[src/rtl/rf_fill_controller_pkg.sv]
// Shared types and constants for the RF fill controller.
// Holds the FSM encoding, buffer IDs and the RF depth sanity check.
package rf_fill_controller_pkg;

    typedef enum logic [2:0] {
        S_IDLE,
        S_WAIT_REQ,
        S_READ,
        S_LAST,
        S_FINISH
    } fill_state_e;

    localparam logic BUF1 = 1'b0;
    localparam logic BUF2 = 1'b1;

    localparam int RF_ADDR_BITWIDTH_DEF = 2;
    localparam int RF_DEPTH_DEF         = 4;

    function automatic bit rf_depth_ok(input int depth, input int aw);
        return depth == (1 << aw);
    endfunction

endpackage

[src/rtl/rf_req_arbiter.sv]
// Two-requester round-robin for the RF double buffers.
// Ties go to the buffer not served last; a clear makes rf1 win next.
module rf_req_arbiter
    import rf_fill_controller_pkg::*;
(
    input  logic clk,
    input  logic reset,
    input  logic clear,
    input  logic req1,
    input  logic req2,
    input  logic update,
    input  logic served,
    output logic grant
);

    logic last_served_q;

    always_ff @(posedge clk) begin
        if (reset || clear) begin
            last_served_q <= BUF2;
        end else if (update) begin
            last_served_q <= served;
        end
    end

    always_comb begin
        grant = BUF1;
        if (req1 && req2) begin
            grant = ~last_served_q;
        end else if (req2) begin
            grant = BUF2;
        end
    end

endmodule

[src/rtl/rf_fill_controller.sv]
// Streams GBF words into the PE array register files, one
// RF_DEPTH-word burst per need_data request, alternating buffers.
module rf_fill_controller
    import rf_fill_controller_pkg::*;
#(
    parameter int ROW               = 16,
    parameter int COL               = 16,
    parameter int RF_ADDR_BITWIDTH  = RF_ADDR_BITWIDTH_DEF,
    parameter int RF_DEPTH          = RF_DEPTH_DEF,
    parameter int GBF_ADDR_BITWIDTH = 8,
    parameter int GBF_DATA_BITWIDTH = 512
) (
    input  logic                         clk,
    input  logic                         reset,
    input  logic                         start,
    input  logic                         abort,
    input  logic [GBF_ADDR_BITWIDTH-1:0] cfg_gbf_base,
    input  logic [15:0]                  cfg_fills,
    input  logic [ROW*COL-1:0]           cfg_en_mask,
    input  logic                         rf1_need_data,
    input  logic                         rf2_need_data,
    input  logic                         turn_off,
    output logic                         gbf_rd_en,
    output logic [GBF_ADDR_BITWIDTH-1:0] gbf_rd_addr,
    input  logic [GBF_DATA_BITWIDTH-1:0] gbf_rd_data,
    output logic [ROW*COL-1:0]           rf_en,
    output logic [RF_ADDR_BITWIDTH-1:0]  rf_w_addr,
    output logic [GBF_DATA_BITWIDTH-1:0] rf_data,
    output logic                         data_avail,
    output logic                         buf1_send_finish,
    output logic                         buf2_send_finish,
    output logic                         busy,
    output logic                         done
);

    localparam int PES = ROW * COL;
    localparam logic [RF_ADDR_BITWIDTH-1:0] LAST_WORD =
        RF_ADDR_BITWIDTH'(RF_DEPTH - 1);

    if (!rf_depth_ok(RF_DEPTH, RF_ADDR_BITWIDTH)) begin : g_bad_depth
        $error("RF_DEPTH must equal 2**RF_ADDR_BITWIDTH");
    end

    fill_state_e state_q, state_d;

    logic                         target_q;
    logic [15:0]                  fills_left_q;
    logic [GBF_ADDR_BITWIDTH-1:0] gbf_ptr_q;
    logic [RF_ADDR_BITWIDTH-1:0]  word_q;
    logic [PES-1:0]               en_mask_q;
    logic                         wr_valid_q;
    logic [RF_ADDR_BITWIDTH-1:0]  wr_addr_q;
    logic                         data_avail_q;
    logic                         done_q;

    logic rd_en;
    logic run_start;
    logic zero_start;
    logic take_req;
    logic finish_entry;
    logic end_run;
    logic need_sel;
    logic grant;

    assign need_sel = (target_q == BUF2) ? rf2_need_data : rf1_need_data;

    rf_req_arbiter u_arb (
        .clk    (clk),
        .reset  (reset),
        .clear  (abort || run_start),
        .req1   (rf1_need_data),
        .req2   (rf2_need_data),
        .update (finish_entry),
        .served (target_q),
        .grant  (grant)
    );

    always_ff @(posedge clk) begin
        if (reset || abort) begin
            state_q <= S_IDLE;
        end else begin
            state_q <= state_d;
        end
    end

    always_comb begin
        state_d      = state_q;
        rd_en        = 1'b0;
        run_start    = 1'b0;
        zero_start   = 1'b0;
        take_req     = 1'b0;
        finish_entry = 1'b0;
        end_run      = 1'b0;
        unique case (state_q)
            S_IDLE: begin
                if (start && (cfg_fills == '0)) begin
                    zero_start = 1'b1;
                end else if (start) begin
                    run_start = 1'b1;
                    state_d   = S_WAIT_REQ;
                end
            end
            S_WAIT_REQ: begin
                if (fills_left_q == '0) begin
                    end_run = 1'b1;
                    state_d = S_IDLE;
                end else if (rf1_need_data || rf2_need_data) begin
                    take_req = 1'b1;
                    state_d  = S_READ;
                end
            end
            S_READ: begin
                rd_en = 1'b1;
                if (word_q == LAST_WORD) begin
                    state_d = S_LAST;
                end
            end
            S_LAST: begin
                finish_entry = 1'b1;
                state_d      = S_FINISH;
            end
            S_FINISH: begin
                if (turn_off || !need_sel) begin
                    state_d = S_WAIT_REQ;
                end
            end
            default: state_d = S_IDLE;
        endcase
    end

    // Write side trails the read strobe by one cycle to meet GBF latency.
    always_ff @(posedge clk) begin
        if (reset || abort) begin
            target_q     <= BUF1;
            fills_left_q <= '0;
            gbf_ptr_q    <= '0;
            word_q       <= '0;
            en_mask_q    <= '0;
            wr_valid_q   <= 1'b0;
            wr_addr_q    <= '0;
            data_avail_q <= 1'b0;
            done_q       <= 1'b0;
        end else begin
            wr_valid_q <= rd_en;
            wr_addr_q  <= rd_en ? word_q : '0;
            done_q     <= zero_start || end_run;
            if (run_start) begin
                en_mask_q    <= cfg_en_mask;
                gbf_ptr_q    <= cfg_gbf_base;
                fills_left_q <= cfg_fills;
                word_q       <= '0;
                data_avail_q <= 1'b0;
            end
            if (take_req) begin
                target_q <= grant;
                word_q   <= '0;
            end
            if (rd_en) begin
                gbf_ptr_q <= gbf_ptr_q + 1'b1;
                word_q    <= word_q + 1'b1;
            end
            if (finish_entry) begin
                fills_left_q <= fills_left_q - 16'd1;
                data_avail_q <= 1'b1;
            end
            if (end_run) begin
                data_avail_q <= 1'b0;
            end
        end
    end

    assign gbf_rd_en        = rd_en;
    assign gbf_rd_addr      = rd_en ? gbf_ptr_q : '0;
    assign rf_en            = wr_valid_q ? en_mask_q : '0;
    assign rf_w_addr        = wr_addr_q;
    assign rf_data          = wr_valid_q ? gbf_rd_data : '0;
    assign data_avail       = data_avail_q;
    assign buf1_send_finish = (state_q == S_FINISH) && (target_q == BUF1);
    assign buf2_send_finish = (state_q == S_FINISH) && (target_q == BUF2);
    assign busy             = (state_q != S_IDLE);
    assign done             = done_q;

endmodule

[config.mk]
export PLATFORM = ihp-sg13g2
export DESIGN_NAME = rf_fill_controller
export DESIGN_NICKNAME = d
export VERILOG_FILES = /design/src/rtl/rf_fill_controller_pkg.sv /design/src/rtl/rf_req_arbiter.sv /design/src/rtl/rf_fill_controller.sv
export SDC_FILE = /design/constraint.sdc
export NUM_CORES = 1
export LEC_CHECK = 0
export BUFFER_PORTS_ARGS = -buffer_cell sg13g2_buf_2
export CORE_AREA = 18 18 524 527
export DETAILED_ROUTE_END_ITERATION = 10
export DIE_AREA = 0 0 542 545
export GPL_TIMING_DRIVEN = 0
export SKIP_CTS_REPAIR_TIMING = 1
export SLEW_MARGIN = 20
export SYNTH_ARGS = -nofsm -noshare
export SYNTH_HDL_FRONTEND = slang
export SYNTH_SLANG_ARGS = --single-unit
export TNS_END_PERCENT = 30
[constraint.sdc]
create_clock -name clk -period 1.1 [get_ports clk]
set_input_delay 0.11 -clock clk [delete_from_list [all_inputs] [get_ports clk]]
set_output_delay 0.11 -clock clk [all_outputs]
set_load 0.05 [all_outputs]
==> flow_summary.json, run 1 <==
{
  "synthToLayoutAreaGrowth_pct": 92.68,
  "numCtsBuffers": 46,
  "synth-xor-area-share": 0.001273,
  "cts_tree": "done",
  "place.gp.congestion": 0.8745,
  "fin_util": 0.2574,
  "firstDrtPassIters": 4,
  "drt_iter0_drc": 2198,
  "fin_area_um2": 65900,
  "hold_class": "in -> reg",
  "placed_area_um2": 51980,
  "grt_usage": 0.1216,
  "cts.reportedPaths.clkPinSlew_ns": 0.03,
  "holdPathStages": 3,
  "power_leakage_nw": 12560,
  "pwr-share-comb": 0.153,
  "num-fill-cells": 17534,
  "rrSetupSlack_ns": -0.38,
  "viasPerCell": 5.629,
  "finalNetCount": 5403,
  "totalWireLength_um": 298000,
  "tap-cell-count": 0,
  "io_pins": 1583,
  "crit_type": "reg -> out",
  "synthFlopType": "dfrbpq_1",
  "required_ns": 0.99,
  "tightest_slew_ns": 0.3249,
  "pre_cts_ws_ns": -2.175,
  "dp_hpwl_um": 270300,
  "die_x_um": 542,
  "clk_latency_ns": 0.28,
  "synth.yosys.seq_area_share": 0.4182,
  "setup_violations": 1068,
  "die_height_um": 545,
  "num_vias": 25942,
  "hp-start": "cfg_en_mask[108]",
  "cp_max_fo": 8,
  "final-seq-area_um2": 14310,
  "hold-worst-slack_ns": 0.02365,
  "clk_path_buf_depth": 3,
  "power_switching_mw": 5.972,
  "synth.distinct_cells": 35,
  "grt-ovfl-total": 0,
  "drv_fanout": 1,
  "pwr-share-clk": 0.346,
  "outcome": "finished with violations",
  "critPathArrivalTime_ns": 1.40,
  "clockRootBuffer": "buf_16",
  "maxCapViolations": 0,
  "yosys.area_share.simple": 0.3726,
  "reg2reg_to": "en_mask_q[237]$_SDFFE_PP0P_",
  "grt_setup_unrepaired": "true",
  "ys_ff_latch": 292,
  "antenna_found_initial": 58,
  "grt_first_pass_wirelength_um": 347000,
  "hold_end": "en_mask_q[108]$_SDFFE_PP0P_",
  "cp-end-kind": "primary output",
  "fin_setup_tns_ns": -307.99,
  "syn_avg_cell_area_um2": 15.17,
  "timing.slew.headroom": 0.8704,
  "ir_worst_vdd_v": 0.02175,
  "max_freq_mhz": 660.8,
  "startpoint_type": "flip-flop",
  "swShare": 0.2005,
  "intPower_mw": 23.80,
  "power.total_mw": 29.78,
  "fin_cells": 4609,
  "layout_commonest_cell": "buf_2",
  "fin_worst_skew_ns": 0.01200,
  "ant_nets": 0,
  "slew_violations": 0,
  "die_area_um2": 295400,
  "synth_compound_area_frac": 0.1170,
  "min_period_ns": 1.513,
  "yosys-mux-area-fraction": 0.001591,
  "wl_per_cell_um": 64.65,
  "multiInputGateArea_um2": 17160,
  "row_count": 134,
  "final_layout_size_suffix_gt1_frac": 0.5359,
  "initial_core_util": 0.1336,
  "synth_comb_area_leader": "simple AND/OR/NAND/NOR gates",
  "htreeDepth": 3,
  "hold_viol": 0,
  "place_inst": 4301,
  "timing.rr.start": "state_q[0]$_SDFFE_PP0P_",
  "rr_worst_depth": 11,
  "synth_cells": 2254,
  "grt_pass1_vias": 24262,
  "grt_start_max_net_pins": 11,
  "power_frac_seq": 0.501,
  "yosysWarnings": 1,
  "remaining_drc_errors": 0,
  "violations": "fanout limit, setup timing",
  "cts.sinks": 292,
  "core_area_um2": 256000,
  "fin_crit_sh": 1.376,
  "setup_slack_ns": -0.4134,
  "powerDensity_nw_per_um2": 451.9,
  "final_cell_mix": "1292 x buf_2, 651 x and2_1, 325 x buf_8",
  "port_buffers": 1582,
  "synthesis.area_um2": 34200
}
## worst max-delay path by stage
stage                                       startpoint                     endpoint  slack [ns]  depth (start not counted)
after floorplan           fills_left_q[1]$_SDFFE_PP0P_      data_avail$_SDFFE_PP0P_       -0.06                          9
after detailed placement                  cfg_fills[5]  en_mask_q[177]$_SDFFE_PP0P_       -2.18                         12
final                            wr_valid_q$_SDFF_PP0_                 rf_data[214]       -0.41                          8
after global placement           wr_valid_q$_SDFF_PP0_                  rf_data[46]       -0.77                          5
after global routing             wr_valid_q$_SDFF_PP0_                 rf_data[440]       -0.55                          8
after CTS                      state_q[0]$_SDFFE_PP0P_  en_mask_q[172]$_SDFFE_PP0P_       -2.04                         14
## worst max-delay path: stages, from the launching register on
cell      delay, ns
dfrbpq_2       0.25
buf_8          0.12
buf_16         0.10
buf_8          0.10
buf_16         0.09
buf_8          0.07
buf_4          0.10
and2_2         0.16
buf_8          0.11
## layer usage
layer,track usage,routed length (um),vias to the layer above
Metal1,-,-,11769
Metal2,0.2853,148700,12806
Metal3,0.1887,127300,1245
Metal4,0.02422,21230,122
Metal5,0.00005680,755,-
## Yosys cell counts (9+ instances only)
cell	number	area (um2)
dfrbpq_1	292	14300
and2_1	781	7085
nand3_1	16	145.2
buf_2	9	81.65
buf_8	21	495.3
buf_1	128	929.0
nand2_2	200	2177
nor2_1	27	196.0
buf_16	25	1134
nand2_1	327	2373
a21oi_1	87	789.3
nor3_1	17	154.2
a21oi_2	200	2903
inv_1	15	81.65
buf_4	22	319.3
o21ai_1	14	127.0
## final cells by class
type,count,share of cell area
plain buffers,201,0.05506
tie cells,292,0.03216
diodes,2,0.0001652
clock inverters,1,0.00008259
flip-flops and latches,292,0.2171
clock buffers,50,0.03408
inverters,16,0.001349
repair buffers,2015,0.3996
multi-input cells,1740,0.2604
## registers in the layout, summed over array words and instances, names as in the netlist
signal and cells:
en_mask_q 256, fills_left_q 16, gbf_ptr_q 8, state_q 3, rf_w_addr 2, word_q 2, data_avail 1, done 1
target_q 1, u_arb.last_served_q 1, wr_valid_q 1
## cells by family (layout without fill, tap and decap cells)
logic type / count (synthesis) / in the layout
compound gates: 316 / 316
xor+xnor: 3 / 3
flops: 292 / 292
simple gates: 1418 / 1418
other cells: 1 / 294
mux: 3 / 3
buf+inv: 221 / 2283
## power by group through the flow
| stage | combinational (mW) | clock [mW] | sequential, mW |
|---|---|---|---|
| after global routing | 4.81 | 10.7 | 14.9 |
| final | 4.56 | 10.3 | 14.9 |
| after detailed placement | 3.38 | 0 | 15.0 |
| after floorplan | 1.58 | 0 | 15.0 |
| after global placement | 3.16 | 0 | 15.0 |
| after CTS | 3.39 | 10.3 | 14.9 |
(Power assumes the default switching activity.)
==> run 2: changes to the inputs <==
BUFFER_PORTS_ARGS = -buffer_cell sg13g2_buf_1   (was -buffer_cell sg13g2_buf_2)
==> run 2 against run 1 <==
The run ends with setup timing unresolved. Via count up 0.88%. Final cell count down 0.54%. First-iteration DRC count down 0.14%. Critical path type unchanged. Critical endpoint is now rf_data[190]. Largest power group unchanged.
==> flow_summary.json, run 2 (same netlist as run 1, synthesis figures left out) <==
{
  "n_antenna_cell": 0,
  "row_count": 134,
  "die_x_um": 542,
  "pre_cts_ws_ns": -2.187,
  "fin_worst_skew_ns": 0.008694,
  "die_area_um2": 295400,
  "dp_hpwl_um": 269100,
  "cp_max_fo": 8,
  "final_layout_size_suffix_gt1_frac": 0.3220,
  "tap-cell-count": 0,
  "place.gp.congestion": 0.8866,
  "fin_setup_tns_ns": -299.07,
  "wl_metal3_um": 127500,
  "remaining_drc_errors": 0,
  "die_height_um": 545,
  "hold_end": "en_mask_q[97]$_SDFFE_PP0P_",
  "num_vias": 26171,
  "violations": "setup timing",
  "setup_slack_ns": -0.3998,
  "powerDensity_nw_per_um2": 464.4,
  "setup_violations": 1071,
  "cp-end-kind": "primary output",
  "reg2reg_to": "en_mask_q[224]$_SDFFE_PP0P_",
  "place_inst": 4296,
  "finalNetCount": 5380,
  "rr_worst_depth": 13,
  "firstDrtPassIters": 8,
  "clk_path_buf_depth": 3,
  "core_area_um2": 256000,
  "drt_iter0_drc": 2195,
  "grt_setup_unrepaired": "true",
  "hp-start": "cfg_en_mask[97]",
  "ir_worst_vdd_v": 0.01795,
  "startpoint_type": "flip-flop",
  "required_ns": 0.99,
  "wl_metal2_um": 144900,
  "regMostFlops": "en_mask_q",
  "timing.slew.headroom": 0.8271,
  "maxCapViolations": 0,
  "fin_area_um2": 63170,
  "clk_latency_ns": 0.28,
  "hold_class": "in -> reg",
  "cts.sinks": 292,
  "port_buffers": 1582,
  "grt_start_max_net_pins": 11,
  "fin_cells": 4584,
  "reg_top3": "en_mask_q: 256 flops, fills_left_q: 16 flops, gbf_ptr_q: 8 flops",
  "ant_nets": 0,
  "wl_per_cell_um": 64.82,
  "htreeDepth": 3,
  "viasPerCell": 5.709,
  "antenna_found_initial": 79,
  "power_leakage_nw": 12640,
  "initial_core_util": 0.1336,
  "route.metal4.wl_um": 23340,
  "max_freq_mhz": 666.8,
  "final_cell_mix": "1132 x buf_1, 665 x and2_1, 330 x buf_2",
  "layout_commonest_cell": "buf_1",
  "rrSetupSlack_ns": -0.36,
  "grt_first_pass_wirelength_um": 347100,
  "power.total_mw": 29.34,
  "hold-worst-slack_ns": 0.03062,
  "tightest_slew_ns": 0.4336,
  "numCtsBuffers": 46,
  "placed_area_um2": 49070,
  "fin_util": 0.2468,
  "clockRootBuffer": "buf_16",
  "timing.rr.start": "state_q[0]$_SDFFE_PP0P_",
  "largest_reg_flops": 256,
  "totalWireLength_um": 297100,
  "slew_violations": 0,
  "crit_type": "reg -> out",
  "critPathArrivalTime_ns": 1.39,
  "holdPathStages": 3,
  "min_period_ns": 1.500,
  "grt_pass1_vias": 24165,
  "grt_usage": 0.1216,
  "drv_fanout": 0,
  "outcome": "finished with violations",
  "grt-ovfl-total": 0,
  "cts.reportedPaths.clkPinSlew_ns": 0.03,
  "cts_tree": "done",
  "io_pins": 1583,
  "hold_viol": 0,
  "fin_crit_sh": 1.363,
  "synthToLayoutAreaGrowth_pct": 84.70
}
## run 2: changes by cell type in the layout (fill, tap and decap cells not counted), moves of 5 or more
cell | previous run | this run
and2_1 | 651 | 665
and2_2 | 130 | 116
buf_1 | 148 | 1132
buf_16 | 133 | 122
buf_2 | 1292 | 330
buf_4 | 161 | 156
buf_8 | 325 | 314
dlygate4sd3_1 | 207 | 188
nand2_1 | 313 | 305
nand2_2 | 214 | 222
## run 2: worst max-delay path, stage by stage, from the launching register on
cell,delay [ns]
dfrbpq_2,0.24
buf_8,0.12
buf_16,0.10
buf_8,0.09
buf_8,0.11
buf_8,0.09
and2_1,0.09
buf_1,0.27
## run 2: layout make-up
cell class	count	area (um2)
Buffer	201	3587
Sequential cell	292	14310
Multi-Input combinational cell	1740	17160
Clock inverter	2	14.52
Inverter	16	88.91
Clock buffer	49	2223
Tie cell	292	2119
Timing Repair Buffer	1992	23670
Fill cell	17720	192800
## run 2: metal layers
metal | up-vias | global-route usage | part of all wire
Metal1 | 11712 | - | -
Metal5 | - | 0 | 0.0048
Metal4 | 271 | 0.02306 | 0.079
Metal2 | 12711 | 0.2843 | 0.49
Metal3 | 1477 | 0.1906 | 0.43
## run 2: power by group
group	switching [mW]	internal [mW]	total, mW
Combinational	2.07	2.10	4.17
Sequential	0.146	14.8	14.9
Clock	3.73	6.49	10.2
## run 2: worst max-delay path by stage
| stage | startpoint | end | slack, ns | depth (start not counted) |
|---|---|---|---|---|
| final | wr_valid_q$_SDFF_PP0_ | rf_data[190] | -0.40 | 7 |
| after floorplan | fills_left_q[1]$_SDFFE_PP0P_ | data_avail$_SDFFE_PP0P_ | -0.06 | 9 |
| after detailed placement | cfg_fills[5] | en_mask_q[178]$_SDFFE_PP0P_ | -2.19 | 12 |
| after global routing | wr_valid_q$_SDFF_PP0_ | rf_data[347] | -0.52 | 8 |
| after CTS | state_q[0]$_SDFFE_PP0P_ | en_mask_q[178]$_SDFFE_PP0P_ | -2.03 | 14 |
| after global placement | wr_valid_q$_SDFF_PP0_ | rf_data[48] | -0.95 | 5 |
==> run 3: changes to the inputs <==
CORE_AREA = 18 18 530 533   (was 18 18 524 527)
DIE_AREA = 0 0 548 551   (was 0 0 542 545)
==> run 3 against run 2 <==
The flow finishes with violations (fanout limit, setup timing). Register-to-register slack lost 0.11 ns. Clock-buffer cell count is the same. Setup slack got worse by 0.11 ns. Largest cell class unchanged. Final cell count increased by 0.20%. Non-clock buffer count shrank 1. First-iteration DRC count increased by 8.3%. Fmax is 7.1% lower.
==> flow_summary.json, run 3 (same netlist as run 1, synthesis figures left out) <==
{
  "outcome": "finished with violations",
  "violations": "fanout limit, setup timing",
  "cpMostUsedCell": "buf_2",
  "synthToLayoutAreaGrowth_pct": 72.83,
  "required_ns": 0.99,
  "place_inst": 4303,
  "fin_crit_sh": 1.468,
  "port_buffers": 1582,
  "clockRootBuffer": "buf_16",
  "slowest_stage": "dfrbpq_2",
  "core_area_um2": 263000,
  "hold_viol": 0,
  "clk_path_buf_depth": 3,
  "slowest_delay_ns": 0.21,
  "fin_worst_skew_ns": 0.007063,
  "cp-end-kind": "primary output",
  "fin_setup_tns_ns": -365.64,
  "drv_fanout": 1,
  "fin_cells": 4593,
  "multiInputGateArea_um2": 17060,
  "powerDensity_nw_per_um2": 493.6,
  "largest_reg_flops": 256,
  "regMostFlops": "en_mask_q",
  "maxCapViolations": 0,
  "grt_pass1_vias": 24292,
  "clk_latency_ns": 0.29,
  "viasPerCell": 5.790,
  "final_layout_size_suffix_gt1_frac": 0.2738,
  "firstDrtPassIters": 5,
  "layout_commonest_cell": "buf_1",
  "grt_usage": 0.1229,
  "timing.slew.headroom": 0.7877,
  "crit_buf_inv": 6,
  "die_area_um2": 301900,
  "power_leakage_nw": 13170,
  "remaining_drc_errors": 0,
  "place.gp.congestion": 0.9184,
  "dp_hpwl_um": 277500,
  "initial_core_util": 0.1300,
  "grt_start_max_net_pins": 11,
  "pre_cts_ws_ns": -1.975,
  "grt_setup_unrepaired": "true",
  "final-seq-area_um2": 14310,
  "cp_max_fo": 8,
  "setup_violations": 1070,
  "setup_slack_ns": -0.5148,
  "cp_top_family": "buffers and inverters",
  "num-fill-cells": 18554,
  "ir_worst_vdd_v": 0.01210,
  "max_freq_mhz": 619.3,
  "fin_util": 0.2247,
  "htreeDepth": 3,
  "min_period_ns": 1.615,
  "row_count": 136,
  "die_height_um": 551,
  "antenna_found_initial": 105,
  "cts_tree": "done",
  "num_vias": 26594,
  "die_x_um": 548,
  "crit_type": "reg -> out",
  "hold-worst-slack_ns": 0.02683,
  "startpoint_type": "flip-flop",
  "cts.sinks": 292,
  "io_pins": 1583,
  "grt-ovfl-total": 0,
  "grt_first_pass_wirelength_um": 357000,
  "reg_top3": "en_mask_q: 256 flops, fills_left_q: 16 flops, gbf_ptr_q: 8 flops",
  "wl_per_cell_um": 66.67,
  "cts.reportedPaths.clkPinSlew_ns": 0.03,
  "slew_violations": 0,
  "crit_chain": "buf_8 -> buf_2 -> buf_4 -> buf_1 -> buf_2 -> and2_1 -> buf_2",
  "hold_class": "in -> reg",
  "critPathArrivalTime_ns": 1.50,
  "tap-cell-count": 0,
  "drt_iter0_drc": 2378,
  "finalNetCount": 5379,
  "final_cell_mix": "1292 x buf_1, 713 x and2_1, 395 x buf_2",
  "numCtsBuffers": 46,
  "ant_nets": 0,
  "tightest_slew_ns": 0.5323,
  "totalWireLength_um": 306200
}
-- run 3: cell types whose count changed in the layout (fill, tap and decap cells not counted), sizes merged --
cell         change
dlygate4sd3      +8
antennanp       +10
buf              -9
-- run 3: tightest hold or removal path, cell delays in order --
cell and delay (ns):
buf_1 0.06, nor2_1 0.06, nor4_1 0.04
-- run 3: worst paths after layout --
kind	cells after the start	slack, ns	from	to
worst max register to register	10	-0.47	state_q[2]$_SDFFE_PP0P_	fills_left_q[14]$_SDFFE_PP0P_
worst max-delay path	7	-0.51	wr_valid_q$_SDFF_PP0_	rf_data[165]
worst min register to register	2	0.29	en_mask_q[93]$_SDFFE_PP0P_	en_mask_q[93]$_SDFFE_PP0P_
worst min-delay path	3	0.03	cfg_gbf_base[4]	gbf_ptr_q[4]$_SDFFE_PP0P_
-- run 3: power breakdown --
part           internal [mW]  switching [mW]
clock                   6.49            3.75
combinational           1.92            2.06
sequential              14.8           0.153
total                   23.2            5.97
-- run 3: per-layer routing --
metal	vias to the layer above	routed length [um]	part of all wire	track usage
Metal1	11723	-	-	-
Metal2	13076	153500	0.50	0.2898
Metal3	1592	126000	0.41	0.1849
Metal4	203	24640	0.080	0.02873
Metal5	-	2127	0.0069	0.001342
-- run 3: through the flow --
step	total power [mW]	cell area, um2
after global placement	17.94	47840
after CTS	28.31	51360
after detailed placement	18.15	49120
final	29.18	59110
after floorplan	16.58	36360
after global routing	29.83	59100
-- run 3: layout make-up --
type,instances,share of cell area
antenna,10,0.0009208
buffer,201,0.05086
clock buffer,49,0.03760
clock inverter,2,0.0002455
inverter,16,0.001504
multi-input combinational,1740,0.2885
sequential,292,0.2421
tie,292,0.03585
timing repair buffer,1991,0.3424
